File: src/rtl/spy_path_delay_meter_pkg.sv
// Shared types and default settings for the spy-path delay meter.
package spy_meter_pkg;

  // Controller states: wait for a request, drive a transition, count until settled, report.
  typedef enum logic [1:0] {
    IDLE   = 2'd0,
    LAUNCH = 2'd1,
    WAIT   = 2'd2,
    DONE   = 2'd3
  } meter_state_t;

  localparam int CNT_W_DEFAULT       = 12;
  localparam int TRIAL_W_DEFAULT     = 8;
  localparam int SUM_W_DEFAULT       = 20;
  localparam int TIMEOUT_DEFAULT     = 4000;
  localparam int SYNC_STAGES_DEFAULT = 2;

endpackage

File: src/rtl/spy_path_delay_meter_sync.sv
// Multi-flop synchronizer that brings the asynchronous chain output into the clk domain.
module spy_sync #(
  parameter int   STAGES  = 2,
  parameter logic RST_VAL = 1'b0
) (
  input  logic clk,
  input  logic rst,
  input  logic d,
  output logic q
);

  logic [STAGES-1:0] ff;

  // Shift the raw input through the flop chain; reset to the idle level of the chain output.
  always_ff @(posedge clk or posedge rst) begin
    if (rst) begin
      ff <= {STAGES{RST_VAL}};
    end else begin
      ff <= {ff[STAGES-2:0], d};
    end
  end

  assign q = ff[STAGES-1];

endmodule

File: src/rtl/spy_path_delay_meter.sv
// Launch-and-capture controller: toggles the chain input once per trial, counts cycles
// until the synchronized chain output settles, and accumulates sum/min/max over a run.
module spy_path_delay_meter
  import spy_meter_pkg::*;
#(
  parameter int CNT_W       = CNT_W_DEFAULT,
  parameter int TRIAL_W     = TRIAL_W_DEFAULT,
  parameter int SUM_W       = SUM_W_DEFAULT,
  parameter int TIMEOUT     = TIMEOUT_DEFAULT,
  parameter int SYNC_STAGES = SYNC_STAGES_DEFAULT,
  parameter int INVERT      = 0
) (
  input  logic               clk,
  input  logic               rst,
  input  logic               start,
  input  logic [TRIAL_W-1:0] trials,
  output logic               pathInput,
  input  logic               pathResult,
  output logic               busy,
  output logic               done,
  output logic               timeout,
  output logic [SUM_W-1:0]   sum_cycles,
  output logic [CNT_W-1:0]   min_cycles,
  output logic [CNT_W-1:0]   max_cycles
);

  localparam logic             INV_BIT     = (INVERT != 0) ? 1'b1 : 1'b0;
  localparam logic [CNT_W-1:0] TIMEOUT_CNT = CNT_W'(TIMEOUT);
  // Wide enough that adding one count to the sum can never wrap before saturation is checked.
  localparam int               ACC_W       = ((SUM_W > CNT_W) ? SUM_W : CNT_W) + 1;

  meter_state_t       state, state_next;
  logic [TRIAL_W-1:0] remaining, remaining_next;
  logic [CNT_W-1:0]   cnt, cnt_next, cnt_inc;
  logic               path_input_next;
  logic               busy_next, done_next, timeout_next;
  logic [SUM_W-1:0]   sum_next, sum_sat;
  logic [CNT_W-1:0]   min_next, max_next;
  logic [ACC_W-1:0]   sum_wide;
  logic               sync_out, match;

  spy_sync #(
    .STAGES (SYNC_STAGES),
    .RST_VAL(INV_BIT)
  ) u_sync (
    .clk(clk),
    .rst(rst),
    .d  (pathResult),
    .q  (sync_out)
  );

  // Next-state and next-value logic; every register holds unless its state says otherwise.
  always_comb begin
    state_next      = state;
    remaining_next  = remaining;
    cnt_next        = cnt;
    path_input_next = pathInput;
    timeout_next    = timeout;
    sum_next        = sum_cycles;
    min_next        = min_cycles;
    max_next        = max_cycles;

    cnt_inc  = cnt + CNT_W'(1);
    match    = (sync_out == (pathInput ^ INV_BIT));
    sum_wide = ACC_W'(sum_cycles) + ACC_W'(cnt_inc);
    sum_sat  = (sum_wide > ACC_W'({SUM_W{1'b1}})) ? {SUM_W{1'b1}} : sum_wide[SUM_W-1:0];

    case (state)
      IDLE: begin
        if (start) begin
          remaining_next = trials;
          sum_next       = {SUM_W{1'b0}};
          max_next       = {CNT_W{1'b0}};
          min_next       = {CNT_W{1'b1}};
          timeout_next   = 1'b0;
          state_next     = (trials == {TRIAL_W{1'b0}}) ? DONE : LAUNCH;
        end else begin
          state_next = IDLE;
        end
      end
      LAUNCH: begin
        path_input_next = ~pathInput;
        cnt_next        = {CNT_W{1'b0}};
        state_next      = WAIT;
      end
      WAIT: begin
        cnt_next = cnt_inc;
        if (match) begin
          sum_next       = sum_sat;
          min_next       = (cnt_inc < min_cycles) ? cnt_inc : min_cycles;
          max_next       = (cnt_inc > max_cycles) ? cnt_inc : max_cycles;
          remaining_next = remaining - TRIAL_W'(1);
          state_next     = (remaining == TRIAL_W'(1)) ? DONE : LAUNCH;
        end else if (cnt_inc == TIMEOUT_CNT) begin
          // Abandon the run; the unfinished trial is not folded into the statistics.
          timeout_next = 1'b1;
          state_next   = DONE;
        end else begin
          state_next = WAIT;
        end
      end
      DONE: begin
        state_next = IDLE;
      end
      default: begin
        state_next = IDLE;
      end
    endcase

    // Status flags are registered from the next state so they line up with the state itself.
    busy_next = (state_next != IDLE);
    done_next = (state_next == DONE);
  end

  // State, datapath and registered outputs; pathInput comes straight from its own flop.
  always_ff @(posedge clk or posedge rst) begin
    if (rst) begin
      state      <= IDLE;
      remaining  <= {TRIAL_W{1'b0}};
      cnt        <= {CNT_W{1'b0}};
      pathInput  <= 1'b0;
      busy       <= 1'b0;
      done       <= 1'b0;
      timeout    <= 1'b0;
      sum_cycles <= {SUM_W{1'b0}};
      min_cycles <= {CNT_W{1'b1}};
      max_cycles <= {CNT_W{1'b0}};
    end else begin
      state      <= state_next;
      remaining  <= remaining_next;
      cnt        <= cnt_next;
      pathInput  <= path_input_next;
      busy       <= busy_next;
      done       <= done_next;
      timeout    <= timeout_next;
      sum_cycles <= sum_next;
      min_cycles <= min_next;
      max_cycles <= max_next;
    end
  end

endmodule

File: config.mk
export PLATFORM = ihp-sg13g2
export DESIGN_NAME = spy_path_delay_meter
export DESIGN_NICKNAME = d
export VERILOG_FILES = /design/src/rtl/spy_path_delay_meter_pkg.sv /design/src/rtl/spy_path_delay_meter_sync.sv /design/src/rtl/spy_path_delay_meter.sv
export SDC_FILE = /design/constraint.sdc
export NUM_CORES = 1
export LEC_CHECK = 0
export BUFFER_PORTS_ARGS = -buffer_cell sg13g2_buf_2
export CAP_MARGIN = 20
export CORE_ASPECT_RATIO = 0.8
export CORE_UTILIZATION = 55
export CTS_CLUSTER_SIZE = 6
export DETAILED_ROUTE_END_ITERATION = 16
export PLACE_DENSITY = 0.85
export REMOVE_ABC_BUFFERS = 1
export SYNTH_ARGS = -nofsm -noshare
export SYNTH_HDL_FRONTEND = slang
export SYNTH_SLANG_ARGS = --single-unit
File: constraint.sdc
create_clock -name clk -period 3.5 [get_ports clk]
set_clock_uncertainty 0.05 [all_clocks]
set_input_delay 0.175 -clock clk [delete_from_list [all_inputs] [get_ports clk]]
set_output_delay 0.175 -clock clk [all_outputs]
set_load 0.05 [all_outputs]
==> results of run 1 <==
-- layer usage --
metal   vias up  track usage  wire length (um)
Metal1     2698            -                 -
Metal3      360        0.173              9970
Metal2     2617        0.259             10200
Metal4        9      0.00424              1650
Metal5        -            0                56
-- worst max-delay path by stage --
stage            from        endpoint  slack (ps)  cells past startpoint
2_1_floorplan  cnt[0]  sum_cycles[14]         600                     11
3_3_place_gp   cnt[2]  sum_cycles[18]         660                     13
3_5_place_dp   cnt[2]  sum_cycles[18]         460                     13
4_1_cts        cnt[2]  sum_cycles[18]         450                     13
5_1_grt        cnt[2]  sum_cycles[19]         100                     14
6_report       cnt[2]  sum_cycles[18]         360                     14
-- stage by stage --
step                       util  std cells  hold slack [ps]  area, um^2
after floorplan               -        643              134        8820
after global placement    0.599        769              137        9840
after detailed placement  0.599        769              144        9840
after CTS                 0.649        796             40.2       10700
after global routing      0.649        796             50.7       10700
final                     0.649        796             55.7       10700
-- timing repair --
action / in CTS / in global routing
resized for setup: 0 / 0
setup buffers: 0 / 0
endpoints found under the hold margin: 2 / 0
hold buffers: 2 / 0
-- sequential cells by signal (all words and copies together), names as in the netlist, 2 cells and up --
register    count
sum_cycles     20
cnt            12
max_cycles     12
min_cycles     12
remaining       8
state           2
u_sync.ff       2
-- critical path, cell delays in order (launching register included) --
cell	delay, ps
dfrbpq_1	240
buf_1	200
nand4_1	330
nor4_2	150
buf_1	190
and2_1	180
xnor2_1	190
and2_1	120
a221oi_1	260
a21o_2	200
a22oi_1	80
a221oi_1	350
buf_1	250
and4_1	200
nor3_1	40
-- report_power, final --
group,internal [mW],switching [mW]
logic,0.310,0.746
registers,1.35,0.120
clock network,0.690,0.293
-- layout make-up --
| cell class | count | area share |
|---|---|---|
| multi-input cells | 527 | 0.474 |
| flip-flops and latches | 72 | 0.331 |
| repair buffers | 128 | 0.0990 |
| clock buffers | 17 | 0.0702 |
| inverters | 44 | 0.0224 |
| clock inverters | 8 | 0.00408 |
-- cell families (layout without fill, tap and decap cells) --
kind of cell,after synthesis,in the layout,synth area share
buffers and inverters,104,197,0.0805
and+or+nand+nor,284,284,0.268
DFF,72,72,0.378
AOI/OAI and AO/OA,221,221,0.239
xor gates and xnor gates,21,21,0.0327
muxes,1,1,0.00194
-- cell usage in the layout (no fill, tap or decap), drive strengths merged --
cell and count:
and2 23, mux2 1, inv 52, or4 1, nand2 57, buf 143, and4 6, or3 1
or2 14, a22oi 20, xnor2 17, dfrbpq 72, nand3b 2, xor2 4, nor2b 3, o21ai 89
nor3 46, a21o 22, a21oi 70, nor2 51, a221oi 20, nand2b 12, dlygate4sd3 2, nand4 8
nor4 8, nand3 48, and3 4
==> summary.txt, run 1 <==
Clock tree
  • Max clock buf depth: 2
  • Clk sinks: 72
  • CTS tree: built
  • CTS buffer count: 17
  • Worst skew pair latency: 300 ps
  • Clock H-tree levels: 4
  • Clock transition at path regs: 30 ps
  • Root buffer cell: buf_8

Critical path
  • WS Path Type: reg2reg
  • Critical Path End Type: register
  • Reg-to-reg setup timing slack: 360 ps
  • Crit Path Max Fanout: 8
  • Worst Path Required: 3620 ps
  • Worst Setup Start Kind: register
  • FF-to-FF path depth: 14
  • Critical register-to-register path startpoint: cnt[2]
  • FF-to-FF End: sum_cycles[18]
  • Arrival @ worst endpoint: 3260 ps

GRT
  • Largest net degree at the start of global routing: 17
  • Vias in the first global route: 5342
  • GRT overflow: 0
  • Initial antenna violation count: 0
  • Global-route wire length before repair: 34700 um
  • Total track usage: 0.107

Cells and area
  • Final nets: 802
  • Layout fillers: 823
  • Antenna diodes: 0
  • Area growth, synth to finish: 14.3%
  • Share of layout cells above drive strength 1: 0.104
  • Footprint of the multi-input gates: 0.00505 mm^2
  • Reg area: 0.00353 mm^2

Yosys
  • Mean Syn Cell Area: 13.3 um^2
  • Primary FF master, synth: dfrbpq_1
  • Area share of the largest cell type after synthesis: 0.378
  • Cell with the most instances after synthesis: o21ai_1
  • Synth top cells by count: o21ai_1, dfrbpq_1, a21oi_1, nand2_1, nor2_1
  • Warnings from Yosys: 1
  • Dominant cell type by area after synthesis: dfrbpq_1
  • #FFs+latches synth: 72
  • Seq/Total Area, Yosys: 0.378
  • Netlist Area Pre-Place: 0.00933 mm^2
  • Ranking of synthesized cells by area: dfrbpq_1, o21ai_1, a21oi_1, nand3_1, nor3_1
  • Distinct cells, synth: 34
  • Post-Syn Instances: 703

Place
  • Number of port buffers: 59
  • Dpl ws: 464 ps
  • Routability Congestion: 0.501
  • Final HPWL DP: 16700 um

Floorplanning
  • Core footprint: 0.0164 mm^2
  • Die ar.: 0.0274 mm^2
  • Tapcell count: 0
  • Initial Utilization: 0.568
  • Chip height: 152 um
  • Row cnt: 30
  • Die width: 181 um
  • # IOs: 60

Pwr
  • Power per cell area: 329 mW/mm^2
  • Static Leak: 426 nW
  • Final Power: 3.51 mW
  • Maximum VDD drop: 6.51 mV

Min path
  • Hold depth: 3
  • Tightest Hold Check Type: in2reg
  • Worst hold endpoint: remaining[7]
  • Hold_sp: trials[7]

Timing
  • Max-fanout violation count: 1
  • Pins Over Slew Limit: 0
  • Final WS setup: 358 ps
  • Tmin final: 3140 ps
  • Slew HR: 0.785
  • Final hold viol count: 0
  • Final-report setup violation count: 0
  • Final period util: 0.898
  • F_max: 0.318 GHz
  • Setup_tns: 0 ps
  • Slew of the pin with the lowest slew margin: 539 ps
  • RSZ-0062 raised after global routing: false

Job
  • Max Cap Viol: 0

Status
  • Outcome: finished with violations
  • Failing checks: max-fanout violations

Routing
  • Wire per inst: 27.4 um
  • Final antenna-violating net count: 0
  • DRT Wirelength: 21800 um
  • Vias per cell: 7.14
  • Drt drc: 0
  • First-pass detailed-route iteration total: 5
  • Initial DRC count: 600
  • Via count: 5684
No activity file was read; power rests on OpenSTA's default activity.
==> run 2, diff against run 1 <==
--- a/config.mk
+++ b/config.mk
@@ -11,6 +11,7 @@
 export CORE_UTILIZATION = 55
 export CTS_CLUSTER_SIZE = 6
 export DETAILED_ROUTE_END_ITERATION = 16
+export GPL_TIMING_DRIVEN = 1
 export PLACE_DENSITY = 0.85
 export REMOVE_ABC_BUFFERS = 1
 export SYNTH_ARGS = -nofsm -noshare
==> constraint.sdc (replaced) <==
create_clock -name clk -period 3.9 [get_ports clk]
set_clock_uncertainty 0.05 [all_clocks]
set_input_delay 0.195 -clock clk [delete_from_list [all_inputs] [get_ports clk]]
set_output_delay 0.195 -clock clk [all_outputs]
set_load 0.05 [all_outputs]
==> summary.txt, run 2 (synthesis gave the netlist of run 1 again) <==
Cells and area
  • Biggest register: sum_cycles
  • Final nets: 797 (-0.62%)
  • Largest register FFs: 20 (unchanged)
  • Fin util: 0.646 (-0.00287)
  • Commonest non-fill, non-tap cell in the layout: o21ai_1
  • Antenna diodes: 0 (unchanged)
  • Layout Cells excl Fill: 791 (-0.63%)
  • Share of layout cells above drive strength 1: 0.104 (-0.000605)
  • Post-layout instance area: 0.0106 mm^2 (-0.44%)
  • Area growth, synth to finish: 13.8%
  • Most frequent cells in the layout: o21ai_1, dfrbpq_1, a21oi_1, buf_1, buf_2
  • Layout fillers: 847 (+2.9%)

Place
  • Routability Congestion: 0.505 (+0.90%)
  • Placed insts: 765 (-0.52%)
  • Number of port buffers: 59 (unchanged)
  • Dpl ws: 741 ps (+277 ps)
  • Cell area after placement: 0.00981 mm^2 (-0.31%)
  • Final HPWL DP: 16100 um (-3.3%)

Clock tree
  • Worst skew pair latency: 300 ps (about the same)
  • Clock transition at path regs: 30 ps (about the same)
  • CTS tree: built
  • Clk sinks: 72 (unchanged)
  • Max clock buf depth: 2 (unchanged)
  • Post-CTS Setup Bufs: 0 (unchanged)
  • CTS buffer count: 17 (unchanged)
  • Root buffer cell: buf_8
  • Clock H-tree levels: 4 (unchanged)

Min path
  • Tightest Hold Check Type: in2reg
  • Hold depth: 3 (unchanged)

Floorplanning
  • Row cnt: 30 (unchanged)
  • Tapcell count: 0 (unchanged)
  • # IOs: 60 (unchanged)
  • Core footprint: 0.0164 mm^2 (unchanged)
  • Initial Utilization: 0.568 (unchanged)
  • Die ar.: 0.0274 mm^2 (unchanged)
  • Die width: 181 um (unchanged)
  • Chip height: 152 um (unchanged)

Pwr
  • Maximum VDD drop: 7.11 mV (+9.3%)
  • Power per cell area: 293 mW/mm^2 (-11%)
  • Final Power: 3.12 mW (-11%)
  • Static Leak: 425 nW (-0.22%)

Routing
  • Vias per cell: 7.11 (-0.45%)
  • DRT Wirelength: 21000 um (-3.8%)
  • Wire per inst: 26.6 um (-3.2%)
  • First-pass detailed-route iteration total: 5 (unchanged)
  • Via count: 5623 (-1.1%)
  • Final antenna-violating net count: 0 (unchanged)
  • Drt drc: 0 (unchanged)
  • Initial DRC count: 607 (+1.2%)

GRT
  • Largest net degree at the start of global routing: 17 (unchanged)
  • GRT overflow: 0 (unchanged)
  • Vias in the first global route: 5268 (-1.4%)
  • Global-route wire length before repair: 33700 um (-2.7%)
  • Total track usage: 0.103 (-0.00312)
  • Initial antenna violation count: 0 (unchanged)

Timing
  • Final-report setup violation count: 0 (unchanged)
  • Slew HR: 0.783 (-0.00183)
  • Setup_tns: 0 ps (unchanged)
  • RSZ-0062 raised after global routing: false
  • Tmin final: 3210 ps (+69.9 ps)
  • Worst hold slack: 40.6 ps (-15.1 ps)
  • Final WS setup: 689 ps (+330 ps)
  • Final period util: 0.823 (-0.0741)
  • Pins Over Slew Limit: 0 (unchanged)
  • F_max: 0.311 GHz (-2.2%)
  • Slew of the pin with the lowest slew margin: 543 ps (+4.60 ps)
  • Final hold viol count: 0 (unchanged)
  • Max-fanout violation count: 1 (unchanged)

Critical path
  • FF-to-FF path depth: 13 (-1)
  • Arrival @ worst endpoint: 3320 ps (+60 ps)
  • WS Path Type: reg2reg
  • Worst Path Required: 4010 ps (+390 ps)
  • Crit Path Max Fanout: 8 (unchanged)
  • Worst Setup Start Kind: register
  • Critical Path End Type: register

Status
  • Outcome: finished with violations
  • Failing checks: max-fanout violations

Job
  • Max Cap Viol: 0 (unchanged)
==> run 2: final cells by class <==
type,count,area (um^2),area share
Clock buffer,17,749,0.0706
Clock inverter,8,43.5,0.00410
Timing Repair Buffer,123,1010,0.0950
Sequential cell,72,3530,0.332
Multi-Input combinational cell,527,5050,0.476
Inverter,44,240,0.0225
==> run 2: worst max-delay path, cell delays in order, from the launching register on <==
cell,delay [ps]
dfrbpq_1,260
nand4_1,290
nor4_2,380
and2_1,230
xnor2_1,140
buf_1,170
and2_1,100
a221oi_1,260
a21o_2,200
a22oi_1,80
a221oi_1,480
buf_1,270
nor2_1,80
nor3_1,100
==> run 2: final timing paths <==
kind / start / to / slack [ps]
setup / recovery: cnt[2] / sum_cycles[4] / 690
hold / removal: trials[0] / remaining[0] / 40
setup reg to reg: cnt[2] / sum_cycles[4] / 690
hold reg to reg: u_sync.ff[0] / u_sync.ff[1] / 150
max in group asynchronous: rst / sum_cycles[8] / 2640
min in group asynchronous: rst / u_sync.ff[0] / 120
==> run 2: routing by layer <==
| layer | up-vias | routed length, um | global-route usage |
|---|---|---|---|
| Metal2 | 2582 | 9780 | 0.249 |
| Metal5 | - | 80 | 0 |
| Metal3 | 328 | 9550 | 0.171 |
| Metal4 | 7 | 1610 | 0.00179 |
| Metal1 | 2706 | - | - |
==> run 2: what timing repair did <==
| action | 4_1_cts | 5_1_grt |
|---|---|---|
| hold buffers | 1 | 0 |
| gates resized for setup | 0 | 0 |
| hold endpoints to repair | 1 | 0 |
==> run 2: power by group <==
part	switching, mW	total, mW	internal (mW)
Clock	0.255	0.875	0.619
Sequential	0.108	1.32	1.21
Combinational	0.647	0.924	0.277
==> run 3, diff against run 2 <==
==> constraint.sdc (replaced) <==
create_clock -name clk -period 3 [get_ports clk]
set_clock_uncertainty 0.05 [all_clocks]
set_input_delay 0.15 -clock clk [delete_from_list [all_inputs] [get_ports clk]]
set_output_delay 0.15 -clock clk [all_outputs]
set_load 0.05 [all_outputs]
==> summary.txt, run 3 (synthesis gave the netlist of run 1 again) <==
Critical path
  • Critical path destination: sum_cycles[4]
  • Worst Path Required: 3110 ps (-900 ps)
  • Critical Path End Type: register
  • FF-to-FF End: sum_cycles[4]
  • Reg-to-reg setup timing slack: 170 ps (-520 ps)
  • WS Path Type: reg2reg
  • CP Launch Point: cnt[3]
  • Arrival @ worst endpoint: 2940 ps (-380 ps)
  • FF-to-FF path depth: 13 (unchanged)
  • Crit Path Max Fanout: 8 (unchanged)
  • Critical register-to-register path startpoint: cnt[3]
  • Worst Setup Start Kind: register

Place
  • Number of port buffers: 59 (unchanged)
  • Placed insts: 773 (+1.0%)
  • Routability Congestion: 0.502 (-0.55%)
  • Cell area after placement: 0.00987 mm^2 (+0.63%)
  • Final HPWL DP: 16500 um (+2.4%)

Clock tree
  • CTS tree: built
  • CTS buffer count: 17 (unchanged)
  • Worst skew pair latency: 290 ps (about the same)
  • Clock transition at path regs: 30 ps (about the same)
  • Clk sinks: 72 (unchanged)
  • Root buffer cell: buf_8
  • Post_cts resized: 0 (unchanged)
  • Clock H-tree levels: 4 (unchanged)
  • Max clock buf depth: 2 (unchanged)

Routing
  • DRT Wirelength: 21700 um (+3.3%)
  • Drt drc: 0 (unchanged)
  • Via count: 5584 (-0.69%)
  • First-pass detailed-route iteration total: 5 (unchanged)
  • Initial DRC count: 439 (-28%)
  • Final antenna-violating net count: 0 (unchanged)
  • Vias per cell: 6.97 (-1.9%)
  • Wire per inst: 27.1 um (+2.0%)

Min path
  • Tightest Hold Check Type: in2reg
  • Hold depth: 3 (unchanged)

Floorplanning
  • Core footprint: 0.0164 mm^2 (unchanged)
  • Die ar.: 0.0274 mm^2 (unchanged)
  • Tapcell count: 0 (unchanged)
  • Row cnt: 30 (unchanged)
  • Chip height: 152 um (unchanged)
  • Die width: 181 um (unchanged)
  • # IOs: 60 (unchanged)
  • Initial Utilization: 0.568 (unchanged)

Timing
  • Max-fanout violation count: 1 (unchanged)
  • Final hold viol count: 0 (unchanged)
  • Setup_tns: 0 ps (unchanged)
  • Worst hold slack: 31.4 ps (-9.25 ps)
  • F_max: 0.354 GHz (+14%)
  • Slew HR: 0.751 (-0.0326)
  • Final period util: 0.943 (+0.119)
  • Tmin final: 2830 ps (-383 ps)
  • Pins Over Slew Limit: 0 (unchanged)
  • Slew of the pin with the lowest slew margin: 625 ps (+81.7 ps)
  • Final-report setup violation count: 0 (unchanged)

Cells and area
  • Most frequent cells in the layout: o21ai_1, dfrbpq_1, a21oi_1, buf_1, buf_2
  • Footprint of the multi-input gates: 0.00505 mm^2 (unchanged)
  • Layout fillers: 837 (-1.2%)
  • Largest register FFs: 20 (unchanged)
  • Final nets: 807 (+1.3%)
  • Biggest register: sum_cycles
  • Layout Cells excl Fill: 801 (+1.3%)
  • Share of layout cells above drive strength 1: 0.105 (+0.00120)
  • Post-layout instance area: 0.0107 mm^2 (+0.80%)
  • Antenna diodes: 0 (unchanged)
  • Reg area: 0.00353 mm^2 (unchanged)
  • Area growth, synth to finish: 14.7%
  • Commonest non-fill, non-tap cell in the layout: o21ai_1

Pwr
  • Maximum VDD drop: 8.81 mV (+24%)
  • Power per cell area: 382 mW/mm^2 (+30%)
  • Static Leak: 420 nW (-1.1%)

Status
  • Outcome: finished with violations
  • Failing checks: max-fanout violations

GRT
  • Vias in the first global route: 5282 (+0.27%)
  • Total track usage: 0.106 (+0.00255)
  • Largest net degree at the start of global routing: 17 (unchanged)
  • Global-route wire length before repair: 34800 um (+3.1%)
  • Initial antenna violation count: 0 (unchanged)
  • GRT overflow: 0 (unchanged)

Job
  • Max Cap Viol: 0 (unchanged)
run 3: what timing repair did:
action | 4_1_cts | 5_1_grt
setup buffers | 0 | 1
setup endpoints to repair | 0 | 6
hold endpoints to repair | 2 | 0
hold buffers | 2 | 0
run 3: final cells by class:
class / instances / share of cell area
clock buffers: 17 / 0.0700
clock inverters: 8 / 0.00407
inverters: 44 / 0.0224
multi-input cells: 527 / 0.472
flip-flops and latches: 72 / 0.329
repair buffers: 133 / 0.102
run 3: how the worst min path moves through the flow:
stage / end / from / slack [ps]
after floorplan: u_sync.ff[0] / pathResult / 130
after detailed placement: u_sync.ff[1] / u_sync.ff[0] / 140
final: remaining[2] / trials[2] / 30
after global placement: u_sync.ff[1] / u_sync.ff[0] / 140
after global routing: remaining[2] / trials[2] / 20
after CTS: remaining[2] / trials[2] / 20
run 3: power breakdown:
part	switching, mW	internal [mW]
combinational	0.859	0.365
clock	0.347	0.805
sequential	0.142	1.57
total	1.35	2.74
run 3: worst max-delay path, stage by stage, from the launching register on:
cell      delay [ps]
dfrbpq_1         260
nand4_1          280
nor2_2           190
a221oi_1         130
a221oi_1         240
o21ai_1          210
a221oi_1         300
a21o_2           200
a22oi_1           90
a221oi_1         240
buf_2            200
buf_1            150
nor2_1            60
nor3_1           100
run 3: stage by stage:
step | total power, mW | setup WS [ps] | utilization
detailed placement | 2.90 | 219 | 0.601
floorplan | 2.46 | 101 | -
global route | 4.26 | -6.57 | 0.651
CTS | 4.08 | 207 | 0.651
finish | 4.09 | 171 | 0.651
global placement | 2.85 | 348 | 0.601
run 3: routing by layer:
metal   wire (um)  part of all wire  GRT usage  up-vias
Metal5         66            0.0030          0        -
Metal4       1210             0.056    0.00163        6
Metal3      10000              0.46      0.172      268
Metal2      10400              0.48      0.260     2599
Metal1          -                 -          -     2711
